File: config.mk
export PLATFORM = asap7
export DESIGN_NAME = bbox_overlay
export DESIGN_NICKNAME = d
export VERILOG_FILES = /design/src/rtl/bbox_overlay_pkg.sv /design/src/rtl/bbox_hit.sv /design/src/rtl/bbox_overlay.sv
export SDC_FILE = /design/constraint.sdc
export NUM_CORES = 1
export LEC_CHECK = 0
export ABC_AREA = 1
export BUFFER_PORTS_ARGS = -buffer_cell BUFx2_ASAP7_75t_R
export CORE_AREA = 1.5 1.5 28.3 28.5
export CORNER = BC
export CTS_CLUSTER_DIAMETER = 25
export DETAILED_ROUTE_END_ITERATION = 10
export DIE_AREA = 0 0 29.8 30
export PLACE_DENSITY_LB_ADDON = 0.3
export SLEW_MARGIN = 5
export SYNTH_ARGS = -nofsm -noshare
export SYNTH_HDL_FRONTEND = slang
export SYNTH_SLANG_ARGS = --single-unit
File: constraint.sdc
# times in ps, capacitances in fF
create_clock -name clk -period 645 [get_ports clk]
set_input_delay 32.25 -clock clk [delete_from_list [all_inputs] [get_ports clk]]
set_output_delay 32.25 -clock clk [all_outputs]
set_load 3 [all_outputs]
File: src/rtl/bbox_overlay_pkg.sv
// -----------------------------------------------------------------------------
// bbox_overlay_pkg
// Shared definitions for the bounding-box overlay block:
//   - register map indices and the read-only ID value
//   - reset colour for the box outline
//   - box-coordinate packing widths and the box/ctrl record types
//   - helpers for packing coordinates into a register word and locating the
//     per-box register pair
// -----------------------------------------------------------------------------
package bbox_overlay_pkg;

    // Coordinate fields are 11 bits, each padded to a 16-bit half-word.
    localparam int COORD_W     = 11;
    localparam int COORD_PAD_W = 16 - COORD_W;

    // Largest representable line index; the line counter saturates here.
    localparam logic [COORD_W-1:0] COORD_MAX = '1;

    // Hardware supports at most this many boxes (CTRL mask is 4 bits).
    localparam int MAX_BOX = 4;

    // Register indices.
    localparam logic [3:0] REG_CTRL     = 4'd0;
    localparam logic [3:0] REG_COLOUR   = 4'd1;
    localparam logic [3:0] REG_STATUS   = 4'd2;
    localparam logic [3:0] REG_ID       = 4'd3;
    localparam logic [3:0] REG_BOX_BASE = 4'd4;

    localparam logic [31:0] BBOX_ID        = 32'h1234B0E1;
    localparam logic [23:0] BB_COL_DEFAULT = 24'h00ff00;

    // CTRL register layout: [5:4] outline thickness minus one, [3:0] box enables.
    typedef struct packed {
        logic [1:0]         thick_m1;
        logic [MAX_BOX-1:0] enable;
    } ctrl_t;

    // One box, corners inclusive.
    typedef struct packed {
        logic [COORD_W-1:0] left;
        logic [COORD_W-1:0] top;
        logic [COORD_W-1:0] right;
        logic [COORD_W-1:0] bottom;
    } box_t;

    // {pad, x, pad, y} as seen through the BOX_TL / BOX_BR registers.
    function automatic logic [31:0] pack_xy(input logic [COORD_W-1:0] x,
                                            input logic [COORD_W-1:0] y);
        return {{COORD_PAD_W{1'b0}}, x, {COORD_PAD_W{1'b0}}, y};
    endfunction

    function automatic logic [3:0] box_tl_addr(input int i);
        return 4'(int'(REG_BOX_BASE) + 2 * i);
    endfunction

    function automatic logic [3:0] box_br_addr(input int i);
        return 4'(int'(REG_BOX_BASE) + 2 * i + 1);
    endfunction

endpackage

File: src/rtl/bbox_hit.sv
// -----------------------------------------------------------------------------
// bbox_hit
// Combinational test of one pixel against one box outline. The pixel hits when
// the box is enabled, the pixel lies inside the (inclusive) box, and it is
// within thick_m1+1 pixels of at least one of the four edges.
//
// Ports:
//   enable    in   box enable from the active CTRL mask
//   x, y      in   pixel coordinate
//   box       in   active box corners
//   thick_m1  in   outline thickness minus one (0..3)
//   hit       out  pixel belongs to this box's outline
// -----------------------------------------------------------------------------
module bbox_hit
    import bbox_overlay_pkg::*;
(
    input  logic               enable,
    input  logic [COORD_W-1:0] x,
    input  logic [COORD_W-1:0] y,
    input  box_t               box,
    input  logic [1:0]         thick_m1,
    output logic               hit
);

    logic               in_x;
    logic               in_y;
    logic               near_edge;
    logic [COORD_W-1:0] d_left;
    logic [COORD_W-1:0] d_right;
    logic [COORD_W-1:0] d_top;
    logic [COORD_W-1:0] d_bottom;
    logic [COORD_W-1:0] t_lim;

    always_comb begin
        // An inverted box (left > right or top > bottom) can never satisfy
        // both range compares, so it is naturally excluded.
        in_x = (box.left <= x) && (x <= box.right);
        in_y = (box.top  <= y) && (y <= box.bottom);

        // Distances only matter once the pixel is inside, where they cannot
        // underflow.
        d_left   = x - box.left;
        d_right  = box.right - x;
        d_top    = y - box.top;
        d_bottom = box.bottom - y;

        // distance < thick_m1 + 1  <=>  distance <= thick_m1
        t_lim     = {{(COORD_W-2){1'b0}}, thick_m1};
        near_edge = (d_left <= t_lim) || (d_right  <= t_lim) ||
                    (d_top  <= t_lim) || (d_bottom <= t_lim);

        hit = enable && in_x && in_y && near_edge;
    end

endmodule

File: src/rtl/bbox_overlay.sv
// -----------------------------------------------------------------------------
// bbox_overlay
// Streaming video filter that draws up to N_BOX rectangular outlines onto the
// pixels of video packets. Control registers are written through a memory-
// mapped slave into staged copies; the staged set is transferred into active
// shadow copies at every accepted video start-of-packet, so a frame is always
// drawn with one consistent register set.
//
// Ports:
//   clk, reset_n                  clock, synchronous active-low reset
//   s_chipselect/s_read/s_write   MM slave strobes
//   s_address[3:0]                register index
//   s_writedata[31:0]             write data
//   s_readdata[31:0]              read data, valid one cycle after a read
//   sink_data[23:0], sink_valid,
//   sink_sop, sink_eop            input stream
//   sink_ready                    input back-pressure
//   source_data[23:0],
//   source_valid, source_sop,
//   source_eop                    output stream (one-cycle latency)
//   source_ready                  output back-pressure
//   mode                          1 = draw boxes, 0 = pass-through
// -----------------------------------------------------------------------------
module bbox_overlay #(
    parameter int          IMAGE_W        = 640,
    parameter int          IMAGE_H        = 480,
    parameter int          N_BOX          = 4,
    parameter logic [23:0] BB_COL_DEFAULT = bbox_overlay_pkg::BB_COL_DEFAULT
) (
    input  logic        clk,
    input  logic        reset_n,

    input  logic        s_chipselect,
    input  logic        s_read,
    input  logic        s_write,
    input  logic [3:0]  s_address,
    input  logic [31:0] s_writedata,
    output logic [31:0] s_readdata,

    input  logic [23:0] sink_data,
    input  logic        sink_valid,
    input  logic        sink_sop,
    input  logic        sink_eop,
    output logic        sink_ready,

    output logic [23:0] source_data,
    output logic        source_valid,
    output logic        source_sop,
    output logic        source_eop,
    input  logic        source_ready,

    input  logic        mode
);

    import bbox_overlay_pkg::*;

    localparam logic [COORD_W-1:0] X_LAST  = COORD_W'(IMAGE_W - 1);
    localparam logic [COORD_W:0]   Y_LIMIT = (COORD_W + 1)'(IMAGE_H);

    // -------------------------------------------------------------------------
    // Stream handshake and beat classification
    // -------------------------------------------------------------------------
    logic accept;
    logic sop_is_video;
    logic beat_video;
    logic video_sop_acc;
    logic pixel_acc;
    logic pkt_video;

    assign sink_ready    = ~source_valid | source_ready;
    assign accept        = sink_valid & sink_ready;
    assign sop_is_video  = (sink_data[3:0] == 4'h0);
    // A sop beat classifies its own packet; later beats use the stored class.
    assign beat_video    = sink_sop ? sop_is_video : pkt_video;
    assign video_sop_acc = accept & sink_sop & sop_is_video;
    assign pixel_acc     = accept & ~sink_sop & pkt_video;

    // -------------------------------------------------------------------------
    // Register file: staged (software-visible) and shadow (drawing) copies
    // -------------------------------------------------------------------------
    ctrl_t       ctrl_stg;
    ctrl_t       ctrl_shd;
    logic [23:0] colour_stg;
    logic [23:0] colour_shd;
    box_t        box_stg [N_BOX];
    box_t        box_shd [N_BOX];

    logic        reg_wr;
    logic [31:0] rd_mux;
    logic        unused_wdata;

    assign reg_wr = s_chipselect & s_write;

    // Top bits of the write word carry no register field.
    assign unused_wdata = ^s_writedata[31:27];

    always_ff @(posedge clk) begin
        if (!reset_n) begin
            ctrl_stg   <= '0;
            ctrl_shd   <= '0;
            colour_stg <= BB_COL_DEFAULT;
            colour_shd <= BB_COL_DEFAULT;
            // NOTE: the box arrays are a handful of flops, not a RAM, so
            // they are reset explicitly; a true memory would be left
            // unreset and initialised by software instead.
            for (int i = 0; i < N_BOX; i++) begin
                box_stg[i] <= '0;
                box_shd[i] <= '0;
            end
        end else begin
            if (reg_wr && (s_address == REG_CTRL)) begin
                ctrl_stg <= ctrl_t'(s_writedata[5:0]);
            end
            if (reg_wr && (s_address == REG_COLOUR)) begin
                colour_stg <= s_writedata[23:0];
            end
            // Addresses for boxes >= N_BOX match no slot and are dropped.
            for (int i = 0; i < N_BOX; i++) begin
                if (reg_wr && (s_address == box_tl_addr(i))) begin
                    box_stg[i].left <= s_writedata[16 +: COORD_W];
                    box_stg[i].top  <= s_writedata[0  +: COORD_W];
                end
                if (reg_wr && (s_address == box_br_addr(i))) begin
                    box_stg[i].right  <= s_writedata[16 +: COORD_W];
                    box_stg[i].bottom <= s_writedata[0  +: COORD_W];
                end
            end

            // The staged set is sampled before any same-cycle write lands,
            // so a write coinciding with sop applies from the next frame.
            if (video_sop_acc) begin
                ctrl_shd   <= ctrl_stg;
                colour_shd <= colour_stg;
                for (int i = 0; i < N_BOX; i++) begin
                    box_shd[i] <= box_stg[i];
                end
            end
        end
    end

    // -------------------------------------------------------------------------
    // Frame tracking: pixel position, packet class, frame status
    // -------------------------------------------------------------------------
    logic [COORD_W-1:0] x_pos;
    logic [COORD_W-1:0] y_pos;
    logic               in_frame;
    logic [15:0]        frame_count;

    // NOTE: all state here uses non-blocking assignments so every flop
    // samples the pre-edge values, independent of statement order.
    always_ff @(posedge clk) begin
        if (!reset_n) begin
            x_pos       <= '0;
            y_pos       <= '0;
            pkt_video   <= 1'b0;
            in_frame    <= 1'b0;
            frame_count <= '0;
        end else if (accept) begin
            if (sink_sop) begin
                pkt_video <= sop_is_video;
                x_pos     <= '0;
                y_pos     <= '0;
            end else if (pkt_video) begin
                if (x_pos == X_LAST) begin
                    x_pos <= '0;
                    // An overrunning frame parks at the last line rather than
                    // wrapping back into the box area.
                    if (y_pos != COORD_MAX) begin
                        y_pos <= y_pos + 1'b1;
                    end
                end else begin
                    x_pos <= x_pos + 1'b1;
                end
            end

            // A repeated sop simply re-arms in_frame; only eop counts frames.
            if (sink_eop && beat_video) begin
                in_frame    <= 1'b0;
                frame_count <= frame_count + 16'd1;
            end else if (video_sop_acc) begin
                in_frame <= 1'b1;
            end
        end
    end

    // -------------------------------------------------------------------------
    // Box hit detection and pixel replacement
    // -------------------------------------------------------------------------
    logic [N_BOX-1:0] box_hit;
    logic             in_image;
    logic             draw;
    logic [23:0]      pix_out;

    for (genvar g = 0; g < N_BOX; g++) begin : g_box
        bbox_hit u_hit (
            .enable   (ctrl_shd.enable[g]),
            .x        (x_pos),
            .y        (y_pos),
            .box      (box_shd[g]),
            .thick_m1 (ctrl_shd.thick_m1),
            .hit      (box_hit[g])
        );
    end

    // Lines past the configured height are overrun pixels and never drawn.
    assign in_image = ({1'b0, y_pos} < Y_LIMIT);
    assign draw     = pkt_video & ~sink_sop & mode & in_image & (|box_hit);
    assign pix_out  = draw ? colour_shd : sink_data;

    // -------------------------------------------------------------------------
    // Output register: loads whenever the slot is empty or being drained,
    // and holds while the downstream stalls.
    // -------------------------------------------------------------------------
    always_ff @(posedge clk) begin
        if (!reset_n) begin
            source_valid <= 1'b0;
            source_data  <= '0;
            source_sop   <= 1'b0;
            source_eop   <= 1'b0;
        end else if (sink_ready) begin
            source_valid <= sink_valid;
            source_data  <= pix_out;
            source_sop   <= sink_sop;
            source_eop   <= sink_eop;
        end
    end

    // -------------------------------------------------------------------------
    // Register read path
    // -------------------------------------------------------------------------
    // NOTE: rd_mux gets a default before the case so every path assigns it
    // and no latch is inferred for unmapped addresses.
    always_comb begin
        rd_mux = '0;
        case (s_address)
            REG_CTRL:   rd_mux = {26'b0, ctrl_stg};
            REG_COLOUR: rd_mux = {8'b0, colour_stg};
            REG_STATUS: rd_mux = {15'b0, in_frame, frame_count};
            REG_ID:     rd_mux = BBOX_ID;
            default: begin
                for (int i = 0; i < N_BOX; i++) begin
                    if (s_address == box_tl_addr(i)) begin
                        rd_mux = pack_xy(box_stg[i].left, box_stg[i].top);
                    end
                    if (s_address == box_br_addr(i)) begin
                        rd_mux = pack_xy(box_stg[i].right, box_stg[i].bottom);
                    end
                end
            end
        endcase
    end

    always_ff @(posedge clk) begin
        if (!reset_n) begin
            s_readdata <= '0;
        end else if (s_chipselect && s_read) begin
            s_readdata <= rd_mux;
        end
    end

endmodule

File: asap7_excerpts/config.mk
# Excerpt of asap7/config.mk
# The design's config.mk overrides what is set with ?=.
export DONT_USE_CELLS          = *x1p*_ASAP7* *xp*_ASAP7*
export DONT_USE_CELLS          += SDF* ICG*
export IO_PLACER_H             ?= M4
export IO_PLACER_V             ?= M5
export MIN_ROUTING_LAYER       ?= M2
export MIN_CLK_ROUTING_LAYER   ?= M4
export MAX_ROUTING_LAYER       ?= M7
File: asap7_excerpts/tech.lef
# Excerpt of asap7/lef/asap7_tech_1x_201209.lef
LAYER M2
  TYPE ROUTING ;
  DIRECTION HORIZONTAL ;
  WIDTH 0.018 ;
  PITCH 0.045 0.036 ;
END M2
LAYER M3
  TYPE ROUTING ;
  DIRECTION VERTICAL ;
  PITCH 0.036 ;
  WIDTH 0.018 ;
END M3
LAYER M4
  TYPE ROUTING ;
  DIRECTION HORIZONTAL ;
  PITCH 0.048 ;
  WIDTH 0.024 ;
END M4
LAYER M5
  TYPE ROUTING ;
  DIRECTION VERTICAL ;
  PITCH 0.048 ;
  WIDTH 0.024 ;
END M5
LAYER M6
  TYPE ROUTING ;
  DIRECTION HORIZONTAL ;
  PITCH 0.064 ;
  WIDTH 0.032 ;
END M6
LAYER M7
  TYPE ROUTING ;
  DIRECTION VERTICAL ;
  PITCH 0.064 ;
  WIDTH 0.032 ;
  TYPE ROUTING ;
  DIRECTION VERTICAL ;
END M7
# Excerpt of asap7/lef/asap7sc7p5t_28_R_1x_220121a.lef
SITE asap7sc7p5t
  CLASS CORE ;
  SIZE 0.054 BY 0.270 ;
END asap7sc7p5t
File: asap7_excerpts/setRC.tcl
# Excerpt of asap7/setRC.tcl
# kohm/um and fF/um, for estimates until the routed wires are extracted.
set_layer_rc -layer M2 -resistance 4.62311E-02 -capacitance 1.84542E-01
set_layer_rc -layer M3 -resistance 3.63251E-02 -capacitance 1.53955E-01
set_layer_rc -layer M4 -resistance 2.03083E-02 -capacitance 1.89434E-01
set_layer_rc -layer M5 -resistance 1.93005E-02 -capacitance 1.71593E-01
set_layer_rc -layer M6 -resistance 1.18619E-02 -capacitance 1.76146E-01
set_layer_rc -layer M7 -resistance 1.25311E-02 -capacitance 1.47030E-01
set_wire_rc -signal -resistance 3.23151E-02 -capacitance 1.73323E-01
set_wire_rc -clock -resistance 5.13971E-02 -capacitance 1.44549E-01
File: asap7_excerpts/cells.lib
/* An excerpt, not the whole library; the values are those that the flow read. Cells: for some kinds
   of gate, the type with the most instances after synthesis of run 1. Some cells of the worst setup
   path after synthesis of run 1 are included. Delay tables are given for some arcs of that path,
   cut to the rows and columns near its slews and loads. Of an arc's conditions, only those that set
   its delay on the path are kept. Units and nominal conditions, the same in each file, are given
   once. Other cells, attributes and tables are omitted. */
/* asap7/lib/NLDM/asap7sc7p5t_AO_RVT_FF_nldm_211120.lib.gz */
library (asap7sc7p5t_AO_RVT_FF_nldm_211120) {
  delay_model : table_lookup;
  capacitive_load_unit (1,ff);
  leakage_power_unit : "1pW";
  time_unit : "1ps";
  voltage_unit : "1V";
  nom_temperature : 0;
  nom_voltage : 0.77;
  operating_conditions (PVT_0P77V_0C) {
    process : 1;
    temperature : 0;
    voltage : 0.77;
  }
  lu_table_template (delay_template_7x7_x1) {
    variable_1 : input_net_transition;
    variable_2 : total_output_net_capacitance;
  }
  cell (AOI21x1_ASAP7_75t_R) {
    area : 0.11664;
    pin (Y) {
      direction : output;
      function : "(!A1 * !B) + (!A2 * !B)";
      timing () {
        related_pin : "A2";
        timing_sense : negative_unate;
        timing_type : combinational;
        cell_fall (delay_template_7x7_x1) {
          index_1 ("10, 20, 40");
          index_2 ("0.72, 1.44, 2.88, 5.76");
          values ( \
            "6.92913, 8.51255, 11.4528, 17.2284", \
            "8.257, 10.0469, 13.3079, 19.2672", \
            "10.0276, 12.2812, 16.0728, 22.8223" \
          );
        }
      }
    }
    pin (A1) {
      direction : input;
      capacitance : 1.23979;
      rise_capacitance : 1.22328;
      fall_capacitance : 1.23979;
    }
    pin (A2) {
      direction : input;
      capacitance : 1.08977;
      rise_capacitance : 1.08884;
      fall_capacitance : 1.08977;
    }
    pin (B) {
      direction : input;
      capacitance : 1.24162;
      rise_capacitance : 1.24162;
      fall_capacitance : 1.23913;
    }
  }
}
/* asap7/lib/NLDM/asap7sc7p5t_INVBUF_RVT_FF_nldm_220122.lib.gz */
library (asap7sc7p5t_INVBUF_RVT_FF_nldm_211120) {
  lu_table_template (delay_template_7x7_x1) {
    variable_1 : input_net_transition;
    variable_2 : total_output_net_capacitance;
  }
  cell (BUFx2_ASAP7_75t_R) {
    area : 0.0729;
    pin (Y) {
      direction : output;
      function : "A";
      timing () {
        related_pin : "A";
        timing_sense : positive_unate;
        timing_type : combinational;
        cell_rise (delay_template_7x7_x1) {
          index_1 ("20, 40, 80");
          index_2 ("2.88, 5.76");
          values ( \
            "19.4002, 23.4934", \
            "23.184, 27.2907", \
            "28.1015, 32.3042" \
          );
        }
      }
    }
    pin (A) {
      direction : input;
      capacitance : 0.577042;
      rise_capacitance : 0.577042;
      fall_capacitance : 0.576706;
    }
  }
  cell (INVx1_ASAP7_75t_R) {
    area : 0.04374;
    leakage_power () {
      value : 32.6162;
    }
    pin (Y) {
      direction : output;
      function : "!A";
    }
    pin (A) {
      direction : input;
      capacitance : 0.683716;
      rise_capacitance : 0.683678;
      fall_capacitance : 0.683716;
    }
  }
  cell (INVx5_ASAP7_75t_R) {
    area : 0.10206;
    pin (Y) {
      direction : output;
      function : "!A";
      timing () {
        related_pin : "A";
        timing_sense : negative_unate;
        timing_type : combinational;
        cell_rise (delay_template_7x7_x1) {
          index_1 ("20, 40, 80, 160");
          index_2 ("5.76, 11.52, 23.04");
          values ( \
            "10.3755, 14.3689, 20.7439", \
            "13.7184, 19.1328, 27.262", \
            "18.3732, 25.7223, 36.6503", \
            "25.2255, 34.7286, 49.5907" \
          );
        }
      }
    }
    pin (A) {
      direction : input;
      capacitance : 3.22842;
      rise_capacitance : 3.22842;
      fall_capacitance : 3.22213;
    }
  }
}
/* asap7/lib/NLDM/asap7sc7p5t_SIMPLE_RVT_FF_nldm_211120.lib.gz */
library (asap7sc7p5t_SIMPLE_RVT_FF_nldm_250407) {
  lu_table_template (delay_template_7x7) {
    variable_1 : input_net_transition;
    variable_2 : total_output_net_capacitance;
  }
  cell (FAx1_ASAP7_75t_R) {
    area : 0.20412;
    pin (CON) {
      direction : output;
      function : "(!A * !B) + (!A * !CI) + (!B * !CI)";
      timing () {
        related_pin : "B";
        timing_sense : negative_unate;
        timing_type : combinational;
        when : "(!A * CI)";
        cell_rise (delay_template_7x7) {
          index_1 ("40, 80");
          index_2 ("1.44, 2.88, 5.76");
          values ( \
            "29.095, 36.9912, 51.918", \
            "37.6216, 47.7828, 64.6741" \
          );
        }
      }
    }
    pin (SN) {
      direction : output;
      function : "(A * B * !CI) + (A * !B * CI) + (!A * B * CI) + (!A * !B * !CI)";
    }
    pin (A) {
      direction : input;
      capacitance : 2.04328;
      rise_capacitance : 2.04328;
      fall_capacitance : 2.0414;
    }
    pin (B) {
      direction : input;
      capacitance : 2.24198;
      rise_capacitance : 2.23871;
      fall_capacitance : 2.24198;
    }
    pin (CI) {
      direction : input;
      capacitance : 1.65129;
      rise_capacitance : 1.64904;
      fall_capacitance : 1.65129;
    }
  }
  cell (NAND2x1_ASAP7_75t_R) {
    area : 0.08748;
    cell_leakage_power : 73.0228;
    leakage_power () {
      value : 73.0228;
    }
    pin (Y) {
      direction : output;
      function : "(!A) + (!B)";
      timing () {
        related_pin : "A";
        timing_sense : negative_unate;
        timing_type : combinational;
        cell_rise (delay_template_7x7) {
          index_1 ("5, 10, 20");
          index_2 ("0.72, 1.44, 2.88");
          values ( \
            "7.75494, 9.7572, 13.6493", \
            "9.39398, 11.4082, 15.3268", \
            "12.2943, 14.6909, 18.764" \
          );
        }
      }
    }
    pin (A) {
      direction : input;
      capacitance : 1.07898;
      rise_capacitance : 1.07898;
      fall_capacitance : 1.04531;
    }
    pin (B) {
      direction : input;
      capacitance : 1.08055;
      rise_capacitance : 1.07894;
      fall_capacitance : 1.08055;
    }
  }
  cell (NOR2x1_ASAP7_75t_R) {
    area : 0.08748;
    cell_leakage_power : 45.8729;
    leakage_power () {
      value : 45.8729;
    }
    pin (Y) {
      direction : output;
      function : "(!A * !B)";
      timing () {
        related_pin : "A";
        timing_sense : negative_unate;
        timing_type : combinational;
        cell_rise (delay_template_7x7) {
          index_1 ("10, 20");
          index_2 ("0.72, 1.44");
          values ( \
            "8.09743, 10.0696", \
            "9.68593, 12.0373" \
          );
        }
      }
    }
    pin (A) {
      direction : input;
      capacitance : 1.08944;
      rise_capacitance : 1.05275;
      fall_capacitance : 1.08944;
    }
    pin (B) {
      direction : input;
      capacitance : 1.10419;
      rise_capacitance : 1.10419;
      fall_capacitance : 1.10223;
    }
  }
}
/* asap7/lib/NLDM/asap7sc7p5t_SEQ_RVT_FF_nldm_220123.lib */
library (asap7sc7p5t_SEQ_RVT_FF_nldm_220123) {
  cell (DFFHQNx1_ASAP7_75t_R) {
    area : 0.2916;
    leakage_power () {
      value : 150.698;
    }
    pin (QN) {
      direction : output;
      function : "IQN";
    }
    pin (CLK) {
      direction : input;
      capacitance : 0.52201;
      rise_capacitance : 0.517449;
      fall_capacitance : 0.52201;
    }
    pin (D) {
      direction : input;
      capacitance : 0.62135;
      rise_capacitance : 0.62135;
      fall_capacitance : 0.619256;
    }
    ff (IQN,IQNN) {
      clocked_on : "CLK";
      next_state : "!D";
    }
  }
}
-- Yosys cells after proc, flatten, opt, wreduce, memory -nomap -nowiden
Memory sizes are Yosys's and may differ from the RTL's.
Cells that the tools add are included.
- eq/ne operators: 13
- div/mod/pow operators: 0
- multiplexer cells: 68
- $mul: 0
- order comparisons: 33
- bitwise logic cells: 31
- reduce and logical (&&, ||, !) cells: 55
- shift-type cells: 0
- $add $sub $neg: 19
- operators with widths (kind ; count):
    11-bit two-way mux ; 23
    32-bit two-way mux ; 7
    11-bit <= comparator ; 16
    11-bit by 2-bit <= comparator with 1-bit output ; 16
    44-bit two-way mux ; 4
    11-bit subtractor ; 16
    32-bit case mux with 4 select lines ; 1
    1-bit logical AND ; 32
    1-bit two-way mux ; 31
    27-bit two-way mux ; 1
    24-bit two-way mux ; 1
    11-bit by 1-bit adder with 11-bit output, second input constant ; 2
    1-bit OR ; 21
    16-bit by 1-bit adder with 16-bit output, second input constant ; 1
    4-bit by 3-bit == test with 1-bit output, second input constant ; 4
    4-bit == test, second input constant ; 4
    1-bit logical OR ; 12
    11-bit by 10-bit == test with 1-bit output, second input constant ; 1
    11-bit by 9-bit < comparator with 1-bit output, second input constant ; 1
    11-bit inequality test, second input constant ; 1
    1-bit AND ; 8
    4-bit by 2-bit == test with 1-bit output, second input constant ; 2
    4-bit logical NOT ; 2
    2-bit nonzero test ; 4
    other kinds (5) ; 8
- input port bits: 70
- register bits: 159
- RAM bits: 352
- bits in read-only memories: 0
- logic and storage cells: 237
- output and inout port bits: 60
- memories: 2
- latch bits: 0
- memories (memory ; depth ; bits a word ; read ports ; clocked after memory_dff ; wr ports ; line ; RTL):
    box_shd ; 4 ; 44 ; 4 ; 0 ; 4 ; bbox_overlay.sv:86 ; box_t box_shd [N_BOX];
    box_stg ; 4 ; 44 ; 4 ; 0 ; 4 ; bbox_overlay.sv:85 ; box_t box_stg [N_BOX];

-- Logic depth before layout (Yosys ltp)
Gate-level depths: netlist of run 1.
- word-level depth: 10
- depth in mapped cells: 23
- depth with buffers taken out: 21

-- Hierarchy
Synthesis of run 1 repeated with hierarchy kept, for this count alone.
- cells, all modules: 4077
- area total of the unflattened synthesis: 493.110 um^2
- by module, submodules not included (module ; sequential area each (um^2) ; area each (um^2) ; instances ; cells each):
    bbox_overlay ; 147.841 ; 303.526 ; 1 ; 2191
    bbox_hit at g_box[0].u_hit ... ; 0.000 ; 47.516 ; 3 ; 474
    bbox_hit at g_box[1].u_hit ; 0.000 ; 47.035 ; 1 ; 464

-- Worst setup path before layout of run 1
Ideal clock, no wire load.
- path kind: reg2reg
- start: register y_pos[1]
- end: register source_data[3]
- stages on the path, launching flop included: 23
- buffers on the path: 2
- setup time: 15.3 ps
- setup slack: 197.3 ps
- arrival: 432.4 ps
- clock period less this slack: 447.7 ps
- data required time: 629.7 ps
- path through: DFFHQNx1 BUFx2 INVx1 FAx1 INVx1 FAx1 INVx1 NAND2x1 AOI21x1 XOR2x2 NOR2x1 NAND2x1 NOR2x1 NAND3x1 OAI21x1 NOR2x1 AOI21x1 NOR2x1 AOI21x1 INVx5 BUFx12f NAND2x2 AOI21x1
- longest elaborated chain between the ends: 8
- elaborated cells on any way between the ends: 49
- those cells by class: add/sub (8); order compare (17); mux (1); bitwise (2); reduce/logical (21)
- ends and longest elaborated chain (what ; line ; RTL):
    from (decl) ; bbox_overlay.sv:145 ; logic [COORD_W-1:0] y_pos;
    from (signal assigned) ; bbox_overlay.sv:169 ; y_pos <= y_pos + 1'b1;
    11-bit subtractor ; bbox_hit.sv:44 ; d_top = y - box.top;
    11-bit by 2-bit <= comparator with 1-bit output ; bbox_hit.sv:50 ; (d_top <= t_lim) || (d_bottom <= t_lim);
    1-bit logical OR ; bbox_hit.sv:49 ; near_edge = (d_left <= t_lim) || (d_right <= t_lim) ||
    1-bit logical OR ; bbox_hit.sv:50 ;
    1-bit logical AND ; bbox_hit.sv:52 ; hit = enable && in_x && in_y && near_edge;
    4-bit OR reduction ; bbox_overlay.sv:207 ; assign draw = pkt_video & ~sink_sop & mode & in_image & (|box_hit);
    1-bit AND * ; bbox_overlay.sv:207 ;
    24-bit two-way mux * ; bbox_overlay.sv:208 ; assign pix_out = draw ? colour_shd : sink_data;
    to (signal assigned) ; bbox_overlay.sv:222 ; source_data <= pix_out;
    to (decl) ; bbox_overlay.sv:46 ; output logic [23:0] source_data,
Every way passes the cells marked *; elsewhere a longest branch is shown, timed or not.
A chain may end at the register's enable or synchronous reset.

-- Worst setup path in the final report of run 1
- start: register y_pos[0]
- end: register source_data[20]
The elaborated chain is that of the path after synthesis.

-- The excerpt's cells in the synthesized netlist of run 1
- instances and area (cell ; count ; area (um^2)):
    INVx1 ; 697 ; 30.487
    DFFHQNx1 ; 507 ; 147.841
    NAND2x1 ; 356 ; 31.143
    NOR2x1 ; 308 ; 26.944
    AOI21x1 ; 213 ; 24.844
    BUFx2 ; 176 ; 12.830
    FAx1 ; 20 ; 4.082
    INVx5 ; 1 ; 0.102
    other types (37) ; 1453 ; 183.621
    all cells ; 3731 ; 461.894

-- Slew, load and delay along the worst setup path after synthesis of run 1
Ideal clock, no wire load.
- path kind: reg2reg
- clock arrival at the launching flip-flop: 0.0 ps
- arc by arc (cell ; timing arc ; edges ; slew at the input (ps) ; fanout ; output load (fF) ; arc delay (ps) ; output arrival (ps)):
    DFFHQNx1 ; CLK->QN ; rise->rise ; 0.0 ; 5 ; 9.53 ; 60.5 ; 60.5
    BUFx2 ; A->Y ; rise->rise ; 63.2 ; 5 ; 4.55 ; 28.4 ; 89.0
    INVx1 ; A->Y ; rise->fall ; 17.8 ; 9 ; 12.55 ; 36.1 ; 125.1
    FAx1 ; B->CON ; fall->rise ; 62.8 ; 3 ; 3.23 ; 45.1 ; 170.1
    INVx1 ; A->Y ; rise->fall ; 60.6 ; 1 ; 1.65 ; 15.8 ; 185.9
    FAx1 ; CI->CON ; fall->rise ; 20.4 ; 2 ; 1.76 ; 23.7 ; 209.6
    INVx1 ; A->Y ; rise->fall ; 38.4 ; 1 ; 1.05 ; 10.8 ; 220.4
    NAND2x1 ; A->Y ; fall->rise ; 13.5 ; 2 ; 2.31 ; 15.0 ; 235.4
    AOI21x1 ; A2->Y ; rise->fall ; 19.9 ; 2 ; 2.09 ; 11.5 ; 246.9
    XOR2x2 ; A->Y ; fall->rise ; 15.6 ; 1 ; 1.05 ; 25.7 ; 272.6
    NOR2x1 ; A->Y ; rise->fall ; 7.9 ; 1 ; 1.05 ; 8.7 ; 281.2
    NAND2x1 ; A->Y ; fall->rise ; 9.9 ; 1 ; 1.05 ; 10.3 ; 291.6
    NOR2x1 ; A->Y ; rise->fall ; 12.1 ; 1 ; 1.28 ; 10.4 ; 302.0
    NAND3x1 ; C->Y ; fall->rise ; 11.8 ; 1 ; 1.38 ; 15.0 ; 317.0
    OAI21x1 ; B->Y ; rise->fall ; 18.8 ; 1 ; 1.10 ; 10.5 ; 327.5
    NOR2x1 ; B->Y ; fall->rise ; 12.6 ; 1 ; 1.09 ; 9.0 ; 336.5
    AOI21x1 ; A2->Y ; rise->fall ; 11.5 ; 1 ; 1.09 ; 8.0 ; 344.4
    NOR2x1 ; A->Y ; fall->rise ; 11.1 ; 1 ; 1.22 ; 9.7 ; 354.1
    AOI21x1 ; A1->Y ; rise->fall ; 12.1 ; 7 ; 8.97 ; 25.0 ; 379.1
    INVx5 ; A->Y ; fall->rise ; 44.1 ; 6 ; 9.52 ; 17.9 ; 397.0
    BUFx12f ; A->Y ; rise->rise ; 22.1 ; 10 ; 22.18 ; 21.0 ; 418.0
    NAND2x2 ; B->Y ; rise->fall ; 16.9 ; 1 ; 1.24 ; 6.9 ; 424.9
    AOI21x1 ; A1->Y ; fall->rise ; 8.5 ; 1 ; 0.62 ; 7.4 ; 432.4
- arrival: 432.4 ps
- data required time: 629.7 ps
- setup slack: 197.3 ps

==> flow_metrics.env, run 1 <==
export IMPL_worstHoldPathType="input port to flop"
export IMPL_yosys_area_share_simple=0.1896
export IMPL_setup_tns_final_ps=0
export IMPL_htree_levels=1
export IMPL_clockBufferDepth=3
export IMPL_top_usage_layer="M2"
export IMPL_timing_final_crit_share=0.7364
export IMPL_synth_cells=3731
export IMPL_cts_buffers=26
export IMPL_drt_wl_total_um=11060
export IMPL_cts_hold_buf=144
export IMPL_core_area_um2=715.9
export IMPL_path_max_fanout=24
export IMPL_vias=33420
export IMPL_grt_pass1_vias=29490
export IMPL_viasPerCell=8.161
export IMPL_drive_gt1_frac=0.2142
export IMPL_cpPeakStageDelay_ps=80
export IMPL_power_density_nw_per_um2=4743
export IMPL_syn2layout_area_growth_pct=4.763
export IMPL_nets=3921
export IMPL_path_clk_slew_ps=16
export IMPL_cts_tree="done"
export IMPL_grt_usage=0.1437
export IMPL_drtIter0Drc=724
export IMPL_p_leak_nw=328.9
export IMPL_pre_cts_slack_ps=190.3
export IMPL_finalWorstSetupSlack_ps=170.0
export IMPL_overflow=0
export IMPL_cts_sinks=507
export IMPL_drt_pass1_iterations=6
export IMPL_drcViolationCount=0
export IMPL_cp_start_kind="flop"
export IMPL_cp_slowest_cell="DFFHQNx1"
export IMPL_num_io_pins=130
export IMPL_grt_pass1_wl_um=16410
export IMPL_syn_avg_cell_area_um2=0.1238
export IMPL_die_area_um2=894.0
export IMPL_synthTopCellsByArea="DFFHQNx1, NAND2x1, INVx1, NOR2x1, AO22x1"
export IMPL_gp_congestion=0.6069
export IMPL_synthAdderAreaFrac=0.01480
export IMPL_internal_power_mw=1.743
export IMPL_gr_usage_m4=0.03823
export IMPL_hold_violations=0
export IMPL_die_x_um=29.80
export IMPL_postCtsSetupBuffers=0
export IMPL_async_reset_ff_frac=0
export IMPL_synth_compound_area_share=0.2798
export IMPL_port_buffer_count=120
export IMPL_syn_area_um2=461.9
export IMPL_finalSetupViolCount=0
export IMPL_grt_max_degree=147
export IMPL_end_kind="flop"
export IMPL_ys_top_cells_by_count="INVx1, DFFHQNx1, NAND2x1, NOR2x1, AOI21x1"
export IMPL_initial_core_util=0.6452
export IMPL_clock_skew_ps=11.28
export IMPL_dp_final_hpwl_um=7892
export IMPL_post_route_util=0.6759
export IMPL_pwr_share_comb=0.086
export IMPL_required_ps=707
export IMPL_rsz0062_at_grt="no"
export IMPL_yosys_most_used_dff="DFFHQNx1"
export IMPL_p_sw_mw=0.5521
export IMPL_grt_use_m3=0.3076
export IMPL_worst_slew_pin_slew_ps=280.0
export IMPL_p_total_mw=2.295
export IMPL_p_seq_frac=0.525
export IMPL_fill_cells=3703
export IMPL_finalMaxSlewViolations=0
export IMPL_ys_types=45
export IMPL_crit_chain="NAND2x1 > FAx1 > INVx1 > FAx1 > INVx1 > NAND2x1 > AOI21x1 > XOR2x2 > NOR2x1 > NAND2x1 > NOR2x1 > NAND3x1 > OAI21x1 > NOR2x1 > AOI21x1 > NOR2x1 > AOI21x1 > INVx5 > NAND2x2 > BUFx2 > AOI21x1"
export IMPL_yosys_warnings=1
export IMPL_cts_resized=0
export IMPL_post_synth_top_area_cell="DFFHQNx1"
export IMPL_rows=99
export IMPL_avgRoutedWirePerCell_um=2.701
export IMPL_max_freq_ghz=2.105
export IMPL_synth_xor_area_share=0.08819
export IMPL_synth_top_area_share=0.3201
export IMPL_peakVddDrop_uv=3281
export IMPL_min_period_ps=475.0
export IMPL_pwr_share_clk=0.388
export IMPL_slew_headroom=0.1249
export IMPL_cts_root_buf="BUFx8"
export IMPL_clock_latency_ps=79
export IMPL_synth_comb_area_leader="compound AO/OA/AOI/OAI gates"
export IMPL_yosysSeqAreaShare=0.3201
export IMPL_outcome="finished clean"
export IMPL_diodes=0
export IMPL_sw_frac_of_total=0.2406
export IMPL_drtAntennaViolNets=0
export IMPL_crit_type="flop to flop"
export IMPL_cp_arrival_ps=537
export IMPL_synth_seq_cells=507
export IMPL_cap_violations=0
export IMPL_die_h_um=30
export IMPL_m2_usage=0.3303
export IMPL_synth_most_common_cell="INVx1"
[layout by cell type, fill, tap and decap left out, types with 6 or more instances in the layout]
master,instances
AND5x1,23
OA211x2,19
AOI221x1,34
MAJx2,21
NOR2x1,307
NAND2x1,356
BUFx12,6
INVx1,696
AO21x1,122
XNOR2x2,89
DFFHQNx1,507
OAI22x1,10
XOR2x2,153
AOI22x1,30
OAI21x1,116
AOI21x1,213
NAND2x2,24
BUFx3,17
NAND3x1,32
AND2x2,51
OR4x1,6
XNOR2x1,6
BUFx2,269
OA21x2,94
AOI211x1,7
AO22x1,201
AND4x1,7
BUFx16f,24
NOR2x2,10
OR2x2,12
AND3x1,55
AO221x1,29
FAx1,20
OR3x1,6
AO32x1,204
INVx2,16
NOR3x1,24
[flip-flops by register name, indices dropped and copies added, names as in the netlist]
register	cells
box_shd	176
box_stg	176
colour_shd	24
colour_stg	24
ctrl_shd	6
ctrl_stg	6
frame_count	16
in_frame	1
pkt_video	1
s_readdata	28
source_data	24
source_eop	1
source_sop	1
source_valid	1
x_pos	11
y_pos	11
[routing by layer]
metal / wire length (µm) / vias up
M7: 0 / -
M6: 0 / 0
M5: 208 / 0
M4: 1651 / 191
M3: 5532 / 2477
M2: 3667 / 18210
M1: - / 12540
[cell type report]
cell class,count,area (µm²),area share
tap,248,7.232,0.01494
multi-input combinational,2292,264.5,0.5466
sequential,507,147.8,0.3055
clock inverter,3,0.5978,0.001235
tie,4,0.1750,0.0003616
clock buffer,41,10.66,0.02203
inverter,716,31.71,0.06553
timing repair buffer,284,21.17,0.04375
[per-stage QoR]
stage	instance area, µm²	std cells	hold WS, ps
2_1_floorplan	462.0	3734	34.43
3_3_place_gp	462.1	3907	34.78
3_5_place_dp	462.1	3907	35.16
4_1_cts	483.9	4095	1.691
5_1_grt	483.9	4095	0.3138
6_report	483.9	4095	0.6741
[critical path: cells and delay by family (launching register included)]
family	cells	cell delay, ps
AOI/OAI and AO/OA	5	68
xor gates and xnor gates	1	27
adders and majority gates	2	53
buffers and inverters	4	81
DFF	1	80
and+or+nand+nor	9	125
[path summary, 6_finish.rpt]
check | startpoint | to | slack [ps] | cells past startpoint
worst max-delay path | y_pos[0] | source_data[20] | 170 | 21
worst min-delay path | s_writedata[10] | colour_stg[10] | 0.7 | 4
worst max register to register | y_pos[0] | source_data[20] | 170 | 21
worst min register to register | colour_stg[13] | colour_shd[13] | 35 | 1
[power by group through the flow]
stage | combinational (mW) | clock, mW | sequential [mW]
floorplan | 0.133 | 0 | 1.25
global placement | 0.173 | 0 | 1.25
detailed placement | 0.174 | 0 | 1.25
CTS | 0.194 | 0.886 | 1.21
global route | 0.204 | 0.916 | 1.20
finish | 0.198 | 0.891 | 1.21
[logic make-up after synthesis]
family,after synthesis
compound gates,1079
flops,507
xor+xnor,253
fa+ha+maj,41
other cells,1
simple gates,919
buf+inv,931
Note: power is estimated with default switching activity, not from simulation.
==> run 2: changes to the inputs <==
--- a/config.mk
+++ b/config.mk
@@ -7,11 +7,11 @@
 export LEC_CHECK = 0
 export ABC_AREA = 1
 export BUFFER_PORTS_ARGS = -buffer_cell BUFx2_ASAP7_75t_R
-export CORE_AREA = 1.5 1.5 28.3 28.5
+export CORE_AREA = 1.5 1.5 30.1 30.3
 export CORNER = BC
 export CTS_CLUSTER_DIAMETER = 25
 export DETAILED_ROUTE_END_ITERATION = 10
-export DIE_AREA = 0 0 29.8 30
+export DIE_AREA = 0 0 31.6 31.8
 export PLACE_DENSITY_LB_ADDON = 0.3
 export SLEW_MARGIN = 5
 export SYNTH_ARGS = -nofsm -noshare
==> constraint.sdc (replaced) <==
# times in ps, capacitances in fF
create_clock -name clk -period 420 [get_ports clk]
set_input_delay 21 -clock clk [delete_from_list [all_inputs] [get_ports clk]]
set_output_delay 21 -clock clk [all_outputs]
set_load 3 [all_outputs]
==> flow_metrics.env, run 2 (synthesized netlist as in run 1, its figures left out) <==
export IMPL_nets=4072
export IMPL_cts_sinks=507
export IMPL_drt_pass1_iterations=4
export IMPL_internal_power_mw=2.750
export IMPL_post_route_util=0.6102
export IMPL_drive_gt1_frac=0.2456
export IMPL_crit_path_frequent_cell="AOI21x1"
export IMPL_power_density_nw_per_um2=7328
export IMPL_clock_latency_ps=80
export IMPL_drtIter0Drc=768
export IMPL_grt_max_degree=98
export IMPL_overflow=0
export IMPL_grt_pass1_wl_um=16720
export IMPL_pwr_share_comb=0.088
export IMPL_clockBufferDepth=3
export IMPL_cp_slowest_cell="DFFHQNx2"
export IMPL_cts_buffers=26
export IMPL_finalSetupViolCount=0
export IMPL_clock_skew_ps=10.47
export IMPL_grt_usage=0.1311
export IMPL_die_x_um=31.60
export IMPL_crit_type="flop to flop"
export IMPL_gp_congestion=0.6399
export IMPL_drtAntennaViolNets=0
export IMPL_hold_violations=0
export IMPL_end_kind="flop"
export IMPL_wl_m3_um=5742
export IMPL_drt_wl_total_um=11270
export IMPL_path_max_fanout=24
export IMPL_dp_final_hpwl_um=8290
export IMPL_p_leak_nw=345.1
export IMPL_sw_frac_of_total=0.2478
export IMPL_num_io_pins=130
export IMPL_viasPerCell=7.977
export IMPL_die_area_um2=1005
export IMPL_cts_tree="done"
export IMPL_p_seq_frac=0.506
export IMPL_max_freq_ghz=2.409
export IMPL_required_ps=484
export IMPL_slew_headroom=0.1612
export IMPL_final_common_cell="INVx1"
export IMPL_hold_slack_ps=1.093
export IMPL_diodes=0
export IMPL_drcViolationCount=0
export IMPL_cts_root_buf="BUFx8"
export IMPL_min_period_ps=415.1
export IMPL_avgRoutedWirePerCell_um=2.640
export IMPL_routed_wl_m4_um=1454
export IMPL_core_area_um2=817.6
export IMPL_port_buffer_count=120
export IMPL_cp_arrival_ps=479
export IMPL_vias=34050
export IMPL_timing_final_crit_share=0.9883
export IMPL_die_h_um=31.80
export IMPL_pwr_share_clk=0.406
export IMPL_top_regs="box_shd x176, box_stg x176, s_readdata x28"
export IMPL_syn2layout_area_growth_pct=8.015
export IMPL_cp_start_kind="flop"
export IMPL_cap_violations=0
export IMPL_crit_chain="BUFx6f > NAND2x1 > FAx1 > INVx1 > FAx1 > INVx1 > NAND3x1 > NAND2x1 > XOR2x2 > AND3x1 > NAND2x1 > NOR3x1 > NOR3x1 > AOI21x1 > NOR2x1 > AOI21x1 > BUFx6f > AOI21x1 > AOI21x1 > BUFx2"
export IMPL_drt_m2_wl_um=3780
export IMPL_grt_pass1_vias=30230
export IMPL_outcome="finished clean"
export IMPL_worst_slew_pin_slew_ps=268.4
export IMPL_path_clk_slew_ps=23
export IMPL_htree_levels=1
export IMPL_p_sw_mw=0.9058
export IMPL_peakVddDrop_uv=3686
export IMPL_cpPeakStageDelay_ps=55
export IMPL_initial_core_util=0.5650
export IMPL_worstHoldPathType="input port to flop"
export IMPL_finalMaxSlewViolations=0
export IMPL_rows=106
export IMPL_final_cell_mix="INVx1, DFFHQNx1, NAND2x1"
run 2: path summary, 6_finish.rpt:
path	endpoint	slack, ps	cells past startpoint	start
setup reg to reg	source_data[13]	5	20	y_pos[0]
setup / recovery	source_data[13]	5	20	y_pos[0]
hold reg to reg	colour_shd[14]	31	1	colour_stg[14]
hold / removal	in_frame	1	6	sink_eop
run 2: final cells by class:
type	instances	area, µm²
Sequential cell	507	147.9
Timing Repair Buffer	435	33.91
Tie cell	4	0.1750
Fill cell	4142	318.6
Clock inverter	10	1.793
Inverter	716	31.76
Clock buffer	38	11.12
Multi-Input combinational cell	2292	264.5
Tap cell	266	7.757
run 2: power by group through the flow:
stage | Combinational (mW) | Clock (mW) | Sequential (mW)
floorplan | 0.204 | 0 | 1.91
global placement | 0.271 | 0 | 1.91
detailed placement | 0.272 | 0 | 1.91
CTS | 0.315 | 1.48 | 1.85
global route | 0.333 | 1.52 | 1.85
finish | 0.323 | 1.48 | 1.85
run 2: per-layer routing:
metal   GRT usage  up-vias  share of wire
M7       0.001502        -         0.0012
M6     0.00006118        6              0
M5        0.02093        4          0.024
M4        0.02656      224           0.13
M3         0.2856     2322           0.51
M2         0.2979    18650           0.34
M1              -    12840              -
run 2: what timing repair did:
item                                    4_1_cts  5_1_grt
hold endpoints to repair                    245        0
hold buffers                                228        0
endpoints found under the setup margin        0       24
gates resized for setup                       0        4
setup buffers                                 0       13
run 2: worst max-delay path: cells and delay by family, from the launching register on:
kind                     cells  cell delay [ps]
buffers and inverters        5               99
AND/OR/NAND/NOR              8              106
XOR/XNOR                     1               24
adder cells (fa/ha/maj)      2               43
flip-flops                   1               55
AO/OA/AOI/OAI                4               59
run 2: stage by stage:
step | setup TNS [ps] | area (µm²) | instances | setup slack (ps) | power, mW
after floorplan | 0 | 462.1 | 3734 | 6.322 | 2.116
after global placement | 0 | 468.1 | 3979 | 19.02 | 2.186
after detailed placement | 0 | 468.1 | 3979 | 15.37 | 2.186
after CTS | 0 | 497.7 | 4255 | 3.823 | 3.644
after global routing | -19.55 | 498.9 | 4268 | -3.990 | 3.703
final | 0 | 498.9 | 4268 | 4.909 | 3.656
